$ cat src/rtl/xadc_drp_scheduler.sv
// XADC DRP owner: per-EOS voltage/current sample reads plus a shared host config port.
// Optional XADC_DRP_TIMEOUT_EN abandons DRP transactions that never see xadc_drdy.
module xadc_drp_scheduler #(
  parameter int         DATA_WIDTH     = 16,
  parameter logic [6:0] VOLTAGE_ADDR   = 7'h1c,
  parameter logic [6:0] CURRENT_ADDR   = 7'h14,
  parameter int         TIMEOUT_CYCLES = 64
) (
  input  logic                  xadc_dclk,
  input  logic                  xadc_reset,
  output logic [6:0]            xadc_daddr,
  output logic                  xadc_den,
  output logic                  xadc_dwe,
  output logic [DATA_WIDTH-1:0] xadc_di,
  input  logic                  xadc_drdy,
  input  logic [DATA_WIDTH-1:0] xadc_do,
  input  logic                  xadc_eos,
  output logic [DATA_WIDTH-1:0] voltage_channel_tdata,
  output logic                  voltage_channel_tvalid,
  input  logic                  voltage_channel_tready,
  output logic [DATA_WIDTH-1:0] current_monitor_channel_tdata,
  output logic                  current_monitor_channel_tvalid,
  input  logic                  current_monitor_channel_tready,
  input  logic                  cfg_req,
  input  logic                  cfg_we,
  input  logic [6:0]            cfg_addr,
  input  logic [DATA_WIDTH-1:0] cfg_wdata,
  output logic                  cfg_ack,
  output logic [DATA_WIDTH-1:0] cfg_rdata,
  output logic                  sample_dropped
);

  typedef enum logic [2:0] {
    IDLE, RD_VOLT, WAIT_VOLT, RD_CURR,
    WAIT_CURR, CFG_ISSUE, CFG_WAIT
  } state_t;

  state_t state;
  logic   eos_pending;
  logic   cfg_first;
  logic   cfg_we_q;
  logic   tmo;

`ifdef XADC_DRP_TIMEOUT_EN
  localparam int CW = $clog2(TIMEOUT_CYCLES + 1);
  logic [CW-1:0] tmo_cnt;
  logic          waiting;

  assign waiting = (state == WAIT_VOLT) ||
                   (state == WAIT_CURR) ||
                   (state == CFG_WAIT);
  assign tmo = waiting && !xadc_drdy &&
               (tmo_cnt == CW'(TIMEOUT_CYCLES - 1));

  // Counter restarts in each issue cycle, so it is zero on WAIT entry
  always_ff @(posedge xadc_dclk or posedge xadc_reset) begin
    if (xadc_reset) begin
      tmo_cnt <= '0;
    end else if (!waiting) begin
      tmo_cnt <= '0;
    end else if (!tmo) begin
      tmo_cnt <= tmo_cnt + 1'b1;
    end
  end
`else
  assign tmo = 1'b0;
`endif

  logic go_cfg, go_volt, enter_volt;
  logic eos_miss, samp_tmo, drop;
  logic v_cap, v_room, c_cap, c_room;

  // A fresh EOS seen in IDLE holds off the host for one cycle so it can latch
  assign go_cfg = cfg_req && !cfg_ack &&
                  !(xadc_eos && !eos_pending) &&
                  (cfg_first || !eos_pending);
  assign go_volt    = eos_pending && !go_cfg;
  assign enter_volt = (state == IDLE) && go_volt;

  assign v_cap  = (state == WAIT_VOLT) && xadc_drdy;
  assign v_room = !voltage_channel_tvalid ||
                  voltage_channel_tready;
  assign c_cap  = (state == WAIT_CURR) && xadc_drdy;
  assign c_room = !current_monitor_channel_tvalid ||
                  current_monitor_channel_tready;

  assign eos_miss = xadc_eos && eos_pending && !enter_volt;
  assign samp_tmo = tmo && ((state == WAIT_VOLT) ||
                            (state == WAIT_CURR));
  assign drop = eos_miss || (v_cap && !v_room) ||
                (c_cap && !c_room) || samp_tmo;

  always_ff @(posedge xadc_dclk or posedge xadc_reset) begin
    if (xadc_reset) begin
      state                          <= IDLE;
      eos_pending                    <= 1'b0;
      cfg_first                      <= 1'b0;
      cfg_we_q                       <= 1'b0;
      xadc_daddr                     <= '0;
      xadc_den                       <= 1'b0;
      xadc_dwe                       <= 1'b0;
      xadc_di                        <= '0;
      voltage_channel_tdata          <= '0;
      voltage_channel_tvalid         <= 1'b0;
      current_monitor_channel_tdata  <= '0;
      current_monitor_channel_tvalid <= 1'b0;
      cfg_ack                        <= 1'b0;
      cfg_rdata                      <= '0;
      sample_dropped                 <= 1'b0;
    end else begin
      xadc_den       <= 1'b0;
      xadc_dwe       <= 1'b0;
      cfg_ack        <= 1'b0;
      sample_dropped <= drop;

      if (xadc_eos) begin
        eos_pending <= 1'b1;
      end else if (enter_volt) begin
        eos_pending <= 1'b0;
      end

      if (v_cap && v_room) begin
        voltage_channel_tdata  <= xadc_do;
        voltage_channel_tvalid <= 1'b1;
      end else if (voltage_channel_tready) begin
        voltage_channel_tvalid <= 1'b0;
      end

      if (c_cap && c_room) begin
        current_monitor_channel_tdata  <= xadc_do;
        current_monitor_channel_tvalid <= 1'b1;
      end else if (current_monitor_channel_tready) begin
        current_monitor_channel_tvalid <= 1'b0;
      end

      unique case (state)
        IDLE: begin
          if (go_cfg) begin
            state      <= CFG_ISSUE;
            xadc_den   <= 1'b1;
            xadc_dwe   <= cfg_we;
            xadc_daddr <= cfg_addr;
            xadc_di    <= cfg_wdata;
            cfg_we_q   <= cfg_we;
            cfg_first  <= 1'b0;
          end else if (go_volt) begin
            state      <= RD_VOLT;
            xadc_den   <= 1'b1;
            xadc_daddr <= VOLTAGE_ADDR;
          end
        end
        RD_VOLT: state <= WAIT_VOLT;
        WAIT_VOLT: begin
          if (xadc_drdy || tmo) begin
            state      <= RD_CURR;
            xadc_den   <= 1'b1;
            xadc_daddr <= CURRENT_ADDR;
          end
        end
        RD_CURR: state <= WAIT_CURR;
        WAIT_CURR: begin
          if (xadc_drdy || tmo) begin
            state     <= IDLE;
            cfg_first <= cfg_req;
          end
        end
        CFG_ISSUE: state <= CFG_WAIT;
        CFG_WAIT: begin
          if (xadc_drdy) begin
            state   <= IDLE;
            cfg_ack <= 1'b1;
            if (!cfg_we_q) cfg_rdata <= xadc_do;
          end else if (tmo) begin
            state     <= IDLE;
            cfg_ack   <= 1'b1;
            cfg_rdata <= DATA_WIDTH'(16'hdead);
          end
        end
        default: state <= IDLE;
      endcase
    end
  end

endmodule

$ cat config.mk
export PLATFORM = asap7
export DESIGN_NAME = xadc_drp_scheduler
export DESIGN_NICKNAME = d
export VERILOG_FILES = /design/src/rtl/xadc_drp_scheduler.sv
export SDC_FILE = /design/constraint.sdc
export NUM_CORES = 1
export LEC_CHECK = 0
export ABC_AREA = 0
export CORE_UTILIZATION = 55
export CORNER = WC
export DETAILED_ROUTE_END_ITERATION = 10
export DONT_BUFFER_PORTS = 1
export PLACE_DENSITY = 0.73
export SYNTH_ARGS = -nofsm -noshare
export SYNTH_HDL_FRONTEND = slang
export SYNTH_SLANG_ARGS = --single-unit
$ cat constraint.sdc
# times in ps, capacitances in fF
create_clock -name xadc_dclk -period 570 [get_ports xadc_dclk]
set_input_delay 114 -clock xadc_dclk [delete_from_list [all_inputs] [get_ports xadc_dclk]]
set_output_delay 114 -clock xadc_dclk [all_outputs]
set_load 1 [all_outputs]
# Word-level counts from Yosys, hierarchy flattened
# Index checks and enable logic that the tools add are counted.
word_totals:
  ff_bits: 83
  inputBits: 47
  output_inout_bits: 77
  word_cells: 94
classes:
  eq_ne: 11
  n_mux: 27
  n_bitwise: 1
  reduce_logical: 40
ops:
  columns: ["operator", "n"]
  rows:
  - ["$mux W16", 2]
  - ["$mux W7", 3]
  - ["$pmux W3 S6", 1]
  - ["$logic_and A1 B1 Y1", 14]
  - ["$mux W1", 14]
  - ["$pmux W7 S2", 1]
  - ["$mux W3", 4]
  - ["$reduce_and A3 Y1", 4]
  - ["$reduce_bool A2 Y1", 5]
  - ["$eq A3 B3 Y1 const B", 3]
  - ["$logic_not A1 Y1", 9]
  - ["$eq A3 B2 Y1 const B", 2]
  - ["$ne A2 B2 Y1 const B", 3]
  - ["$logic_or A1 B1 Y1", 5]
  - ["$pmux W1 S2", 2]
  - ["$eq A3 B1 Y1 const B", 1]
  - ["$logic_not A3 Y1", 1]
  - ["$ne A3 B3 Y1 const B", 1]
  - ["$ne A2 B1 Y1 const B", 1]
  - ["$reduce_and A2 Y1", 1]
  - ["$reduce_or A2 Y1", 1]
  - ["$not A1 Y1", 1]

# Depth between registers and ports, before layout
# Gate-level depths: netlist (run 1).
logic_depth:
  depth_word: 12
  depth_mapped: 7
  ltp_nobuf: 4

# Least setup slack after synthesis (run 1)
# OpenSTA, ideal clock, no wires.
synth_timing:
  path_kind: "register to register"
  start: "register cfg_ack"
  end: "register xadc_daddr[0]"
  setup_ps: 33.0
  t_arrival_ps: 352.6
  required_time_ps: 537.0
  slack_ps: 184.3
  stages_incl_launch_ff: 7
  n_path_buf: 2
  synth_period_minus_slack_ps: 385.7
  path_cell_list: "DFFASRHQNx1 AND2x4 OA211x2 BUFx6f OAI21x1 AO32x1 BUFx3"
synth_via:
  elab_chain_cells: 8
  word_cells_on_any_way: 10
  cone_classes: "1 x eq/ne; 2 x mux; 7 x reduce/logical"
synth_lines:
  columns: ["item", "line_no", "rtl"]
  rows:
  - ["start, declared", "28", "output logic cfg_ack,"]
  - ["start signal, assigned", "107", "cfg_ack <= 1'b0;"]
  - ["start signal, assigned", "113", "cfg_ack <= 1'b0;"]
  - ["start signal, assigned", "171", "cfg_ack <= 1'b1;"]
  - ["$logic_not A1 Y1 *", "74", "assign go_cfg = cfg_req && !cfg_ack &&"]
  - ["$logic_and A1 B1 Y1 * (2 in series)", "74", null]
  - ["$logic_and A1 B1 Y1 *", "75", "!(xadc_eos && !eos_pending) &&"]
  - ["$logic_not A1 Y1", "77", "assign go_volt = eos_pending && !go_cfg;"]
  - ["$logic_and A1 B1 Y1", "77", null]
  - ["$ne A3 B3 Y1 (no line)", null, null]
  - ["$reduce_and A3 Y1 (no line)", null, null]
  - ["end signal, assigned", "142", "xadc_daddr <= cfg_addr;"]
  - ["end, declared", "11", "output logic [6:0] xadc_daddr,"]
# Mark *: on every way between the ends. The rest lies on a longest branch, timed or not.
# A chain may end at the register's enable or synchronous reset.

# Worst setup path in the final report (run 1)
layout_timing:
  start: "register cfg_ack"
  end: "register xadc_di[13]"
layout_via:
  elab_chain_cells: 5
layout_lines:
  columns: ["item", "line_no", "rtl"]
  rows:
  - ["$logic_not A1 Y1", "74", null]
  - ["$logic_and A1 B1 Y1 (2 in series)", "74", null]
  - ["$logic_and A1 B1 Y1", "75", null]
  - ["$reduce_and A2 Y1 (no line)", null, null]
  - ["end signal, assigned", "143", "xadc_di <= cfg_wdata;"]
  - ["end, declared", "14", "output logic [DATA_WIDTH-1:0] xadc_di,"]
# No other way between the ends.

==> impl_metrics.env, run 1 <==
export IMPL_antenna_left=0
export IMPL_grt_max_degree=51
export IMPL_r2r_cells=4
export IMPL_cp_num_buf_inv=0
export IMPL_startpoint_type="flop"
export IMPL_ctsHtreeMaxLevel=3
export IMPL_pwr_density_cell_nw_per_um2=9380
export IMPL_io_pins=124
export IMPL_place_hpwl_um=726
export IMPL_postSynthAreaPerCell_sq_um=0.147
export IMPL_synth_adder_area_share=0
export IMPL_worst_slew_pin_slew_ps=232
export IMPL_rsz0062_at_grt="false"
export IMPL_min_from="cfg_addr[4]"
export IMPL_critical_path_top_delay_family="compound AO/OA/AOI/OAI gates"
export IMPL_die_width_um=12.0
export IMPL_p_leak_uw=0.474
export IMPL_hp_class="in -> reg"
export IMPL_grt_overflow=0
export IMPL_via_per_inst=6.43
export IMPL_yosysUniqueCellTypes=28
export IMPL_setup_viol=0
export IMPL_clkLatencyLatePin_ps=96
export IMPL_initial_core_util=0.571
export IMPL_area_sequential_sq_um=31.5
export IMPL_maxSlewViolCount=0
export IMPL_root_buffer="BUFx2"
export IMPL_synth_seq_cells=83
export IMPL_max_stage_delay_ps=120
export IMPL_num_antenna_cells=0
export IMPL_rows=36
export IMPL_clock_path_buffers=2
export IMPL_hold_end="xadc_daddr[4]"
export IMPL_fillers=537
export IMPL_multi_input_area_sq_um=17.3
export IMPL_dr_pass1_iters=4
export IMPL_cp_slowest_cell="DFFASRHQNx1"
export IMPL_chipHeight_um=12.0
export IMPL_relSlewSlack=0.274
export IMPL_place_congestion=0.536
export IMPL_synth_warnings=1
export IMPL_wl_per_cell_um=1.89
export IMPL_cts_sinks=83
export IMPL_cts_tree="done"
export IMPL_rr_endpoint="xadc_di[13]"
export IMPL_drt_total_wl_um=992
export IMPL_synth_compound_area_share=0.191
export IMPL_grt_pass1_wl_um=1550
export IMPL_finalCritPeriodShare=0.788
export IMPL_reg2reg_slack_ps=121
export IMPL_track_usage=0.0823
export IMPL_first_iter_violations=133
export IMPL_fin_skew_ps=8.49
export IMPL_crit_arrival_ps=521
export IMPL_vias=3382
export IMPL_path_class="reg -> reg"
export IMPL_path_max_fanout=28
export IMPL_cts_resized=0
export IMPL_drive_gt1_frac=0.233
export IMPL_setup_tns_final_ps=0
export IMPL_crit_chain="AND2x4, OA211x2, NAND2x2, OA21x2"
export IMPL_fin_cells=526
export IMPL_core_area_sq_um=96.6
export IMPL_cts_buffers=9
export IMPL_synthCells=375
export IMPL_numPlacedInstances=510
export IMPL_synth_xor_area_frac=0.00291
export IMPL_reg2reg_from="cfg_ack"
export IMPL_syn_area_sq_um=55.2
export IMPL_min_period_ps=449
export IMPL_endpoint_kind="flop"
export IMPL_drc=0
export IMPL_io_buffers=0
export IMPL_cap_violations=0
export IMPL_synth_seq_area_share=0.570
export IMPL_dieArea_sq_um=144
export IMPL_hold_violations=0
export IMPL_cts_setup_buffers=0
export IMPL_fin_nets=498
export IMPL_clk_pin_slew_ps=59
export IMPL_fmaxAchievable_mhz=2230
export IMPL_area_delta_synth_final_pct=9.62
export IMPL_hold_depth=2
export IMPL_synthSimpleGateAreaFrac=0.119
export IMPL_first_global_vias=3122
export IMPL_holdBufCountCts=0
export IMPL_required_ps=641
export IMPL_synth_comb_area_leader="compound AO/OA/AOI/OAI gates"
export IMPL_ir_worst_vdd_v=0.00257
export IMPL_status="complete, no violations"
[synth_stat cells, drive strengths merged]
master,number,share of area
INV,90,0.072
DFFASRHQN,83,0.57
OA21,69,0.13
NAND2,53,0.085
BUF,25,0.044
AO21,21,0.033
AO32,4,0.0085
AND2,3,0.0058
AND3,3,0.0048
AND4,3,0.0056
NOR2,3,0.0048
OA211,3,0.0063
OR2,3,0.0048
AOI22,2,0.0053
OAI21,2,0.0042
OR5,2,0.0042
AND5,1,0.0021
AO222,1,0.0032
OA22,1,0.0026
OR4,1,0.0019
TIEHI,1,0.00079
XOR2,1,0.0029
[worst reg2reg max path: stages, from the launching register on]
cell and delay [ps]:
DFFASRHQNx1 120, AND2x4 44, OA211x2 108, NAND2x2 96, OA21x2 57
[cells by family after synthesis]
| family | count (synthesis) |
|---|---|
| buf+inv | 115 |
| compound gates | 103 |
| flops | 83 |
| simple gates | 72 |
| xor+xnor | 1 |
| other cells | 1 |
[flip-flops by register name, indices dropped and copies added, names as in the netlist]
signal / cells
cfg_rdata: 16
current_monitor_channel_tdata: 16
voltage_channel_tdata: 16
xadc_di: 16
xadc_daddr: 7
state: 3
cfg_ack: 1
cfg_first: 1
cfg_we_q: 1
current_monitor_channel_tvalid: 1
eos_pending: 1
sample_dropped: 1
voltage_channel_tvalid: 1
xadc_den: 1
xadc_dwe: 1
[area by class of cell]
type / instances / area share
Sequential cell: 83 / 0.520
Timing Repair Buffer: 8 / 0.0116
Tie cell: 83 / 0.0600
Multi-Input combinational cell: 176 / 0.286
Clock buffer: 11 / 0.0176
Tap cell: 72 / 0.0347
Clock inverter: 3 / 0.00434
Inverter: 90 / 0.0658
[report_power, final]
part           switching, uW  internal, uW  total [uW]  leakage [uW]
clock                   43.7          26.3        70.1        0.0212
combinational            111           115         227         0.237
sequential              41.4           228         270         0.216
[metal layers]
layer,routed length [um],GRT usage,vias to the layer above
M5,53,0.0328,0
M2,337,0.182,1805
M7,0,0,-
M4,137,0.0424,77
M6,0,0,0
M1,-,-,1219
M3,463,0.152,281
[through the flow]
step	total power [uW]	util	hold slack, ps	setup WS [ps]	instance area (sq um)
after CTS	570	0.625	1.41	121	60.3
after floorplan	491	-	80.3	71.8	58.7
final	567	0.626	7.76	121	60.5
after global placement	498	0.611	84.6	140	59.0
after global routing	589	0.626	0.210	102	60.5
after detailed placement	502	0.611	83.9	130	59.0
[how the worst max path moves through the flow]
stage / startpoint / to / slack [ps] / depth (start not counted)
2_1_floorplan: xadc_reset / cfg_ack / 72 / 1
3_3_place_gp: cfg_ack / xadc_di[11] / 140 / 4
3_5_place_dp: cfg_ack / xadc_di[7] / 130 / 4
4_1_cts: cfg_ack / xadc_di[12] / 121 / 4
5_1_grt: cfg_ack / xadc_di[12] / 102 / 4
6_report: cfg_ack / xadc_di[13] / 121 / 4
[cell usage in the layout, fill, tap and decap left out]
cell type	instances
INVx1	88
DFFASRHQNx1	83
TIEHIx1	83
OA21x2	69
NAND2x1	52
AO21x1	21
BUFx2	13
AO32x1	4
AND3x1	3
OA211x2	3
NOR2x1	3
AND4x1	3
OR2x2	3
BUFx3	3
OAI21x1	2
AND2x2	2
AOI22x1	2
OR5x1	2
INVx3	2
BUFx10	2
AND2x4	1
OR4x1	1
INVx2	1
NAND2x2	1
AND5x1	1
XOR2x2	1
OA22x2	1
AO222x2	1
INVx4	1
INVx5	1
BUFx6f	1
Note: power is estimated with default switching activity, not from simulation.
==> inputs of run 2 (changes only) <==
--- a/config.mk
+++ b/config.mk
@@ -10,7 +10,7 @@
 export CORNER = WC
 export DETAILED_ROUTE_END_ITERATION = 10
 export DONT_BUFFER_PORTS = 1
-export PLACE_DENSITY = 0.73
+export PLACE_DENSITY = 0.76
 export SYNTH_ARGS = -nofsm -noshare
 export SYNTH_HDL_FRONTEND = slang
 export SYNTH_SLANG_ARGS = --single-unit
==> constraint.sdc (replaced) <==
# times in ps, capacitances in fF
create_clock -name xadc_dclk -period 410 [get_ports xadc_dclk]
set_input_delay 82 -clock xadc_dclk [delete_from_list [all_inputs] [get_ports xadc_dclk]]
set_output_delay 82 -clock xadc_dclk [all_outputs]
set_load 1 [all_outputs]
==> impl_metrics.env, run 2 (same netlist as run 1, synthesis figures left out) <==
export IMPL_finalCritPeriodShare=0.975
export IMPL_setup_viol=0
export IMPL_fin_skew_ps=12.8
export IMPL_startpoint_type="flop"
export IMPL_hold_violations=0
export IMPL_maxSlewViolCount=0
export IMPL_layout_common_cells="BUFx2, INVx1, DFFASRHQNx1, TIEHIx1, OA21x2"
export IMPL_io_buffers=0
export IMPL_required_ps=483
export IMPL_crit_start="state[0]"
export IMPL_cp_slowest_cell="DFFASRHQNx1"
export IMPL_cap_violations=0
export IMPL_chipHeight_um=12.0
export IMPL_fin_cells=617
export IMPL_whs_ps=8.14
export IMPL_crit_chain="AND3x1, BUFx2, NAND2x2, OA21x2"
export IMPL_rows=36
export IMPL_die_width_um=12.0
export IMPL_antenna_left=0
export IMPL_status="complete, no violations"
export IMPL_drt_total_wl_um=1120
export IMPL_place_hpwl_um=744
export IMPL_cts_tree="done"
export IMPL_numPlacedInstances=515
export IMPL_num_antenna_cells=0
export IMPL_dieArea_sq_um=144
export IMPL_initial_core_util=0.571
export IMPL_via_per_inst=6.24
export IMPL_fin_nets=587
export IMPL_grt_pass1_wl_um=1700
export IMPL_drive_gt1_frac=0.361
export IMPL_first_global_vias=3422
export IMPL_clkLatencyLatePin_ps=100
export IMPL_worst_slew_pin_slew_ps=196
export IMPL_p_leak_uw=0.573
export IMPL_cp_num_buf_inv=1
export IMPL_crit_arrival_ps=473
export IMPL_first_iter_violations=122
export IMPL_endpoint_kind="flop"
export IMPL_power_uw=823
export IMPL_cts_sinks=83
export IMPL_io_pins=124
export IMPL_critical_path_top_delay_family="flip-flops"
export IMPL_dr_pass1_iters=4
export IMPL_path_max_fanout=18
export IMPL_area_delta_synth_final_pct=22.1
export IMPL_reg2reg_from="state[0]"
export IMPL_max_stage_delay_ps=135
export IMPL_track_usage=0.0896
export IMPL_hp_class="in -> reg"
export IMPL_final_common_cell="BUFx2"
export IMPL_ctsHtreeMaxLevel=3
export IMPL_path_class="reg -> reg"
export IMPL_clk_pin_slew_ps=67
export IMPL_fillers=468
export IMPL_place_congestion=0.553
export IMPL_min_period_ps=400
export IMPL_grt_overflow=0
export IMPL_drc=0
export IMPL_cts_resized=0
export IMPL_rsz0062_at_grt="false"
export IMPL_root_buffer="BUFx2"
export IMPL_cts_buffers=9
export IMPL_core_area_sq_um=96.6
export IMPL_wl_per_cell_um=1.81
export IMPL_clock_path_buffers=2
export IMPL_fmaxAchievable_mhz=2500
export IMPL_ir_worst_vdd_v=0.00414
export IMPL_grt_max_degree=44
export IMPL_setup_tns_final_ps=0
export IMPL_vias=3852
export IMPL_min_from="xadc_do[13]"
export IMPL_pwr_density_cell_nw_per_um2=12200
export IMPL_relSlewSlack=0.387
-- run 2: cell types whose count changed in the layout (fill, tap and decap cells not counted) --
cell    delta
INVx3      -1
INVx4      +1
BUFx5      +1
BUFx6f     +3
BUFx3      -2
BUFx8      +1
BUFx2     +88
BUFx10     -1
INVx6      +1
-- run 2: final cells by class --
class	count	area, sq um	area share
tie	83	3.63	0.0539
timing repair buffer	97	7.42	0.110
sequential	83	31.5	0.467
inverter	90	3.98	0.0591
tap	72	2.10	0.0312
clock inverter	4	0.394	0.00584
clock buffer	12	1.11	0.0165
multi-input combinational	176	17.3	0.256
-- run 2: path summary, 6_finish.rpt --
| check | endpoint | slack, ps | cells after the start |
|---|---|---|---|
| max in group asynchronous | cfg_rdata[14] | 238 | 3 |
| worst max register to register | xadc_di[8] | 10 | 4 |
| worst min-delay path | cfg_rdata[13] | 8 | 2 |
| min in group asynchronous | cfg_rdata[6] | 19 | 2 |
| worst min register to register | xadc_daddr[4] | 87 | 1 |
| worst max-delay path | xadc_di[8] | 10 | 4 |
-- run 2: routing by layer --
metal | vias to the layer above | GRT usage | wire length [um]
M7 | - | 0 | 0
M6 | 0 | 0 | 1
M5 | 2 | 0.0373 | 57
M4 | 68 | 0.0348 | 142
M3 | 356 | 0.170 | 546
M2 | 2027 | 0.203 | 369
M1 | 1399 | - | -
-- run 2: metrics by stage --
step | area, sq um | worst slack, ps | utilization
6_report | 67.4 | 10.3 | 0.697
3_5_place_dp | 59.6 | 8.10 | 0.617
4_1_cts | 65.0 | 11.6 | 0.673
5_1_grt | 67.4 | 0.493 | 0.697
2_1_floorplan | 58.8 | 24.3 | -
3_3_place_gp | 59.6 | 18.4 | 0.617
-- run 2: timing repair --
item	in CTS	in global routing
endpoints found under the setup margin	17	16
hold buffers	49	32
hold endpoints to repair	118	41
setup buffers	4	1
cloned	0	0
-- run 2: report_power, final --
group / leakage (uW) / total, uW / internal [uW] / switching (uW)
combinational: 0.333 / 346 / 178 / 168
sequential: 0.216 / 373 / 317 / 55.1
clock: 0.0237 / 104 / 38.7 / 65.5
total: 0.573 / 823 / 534 / 289
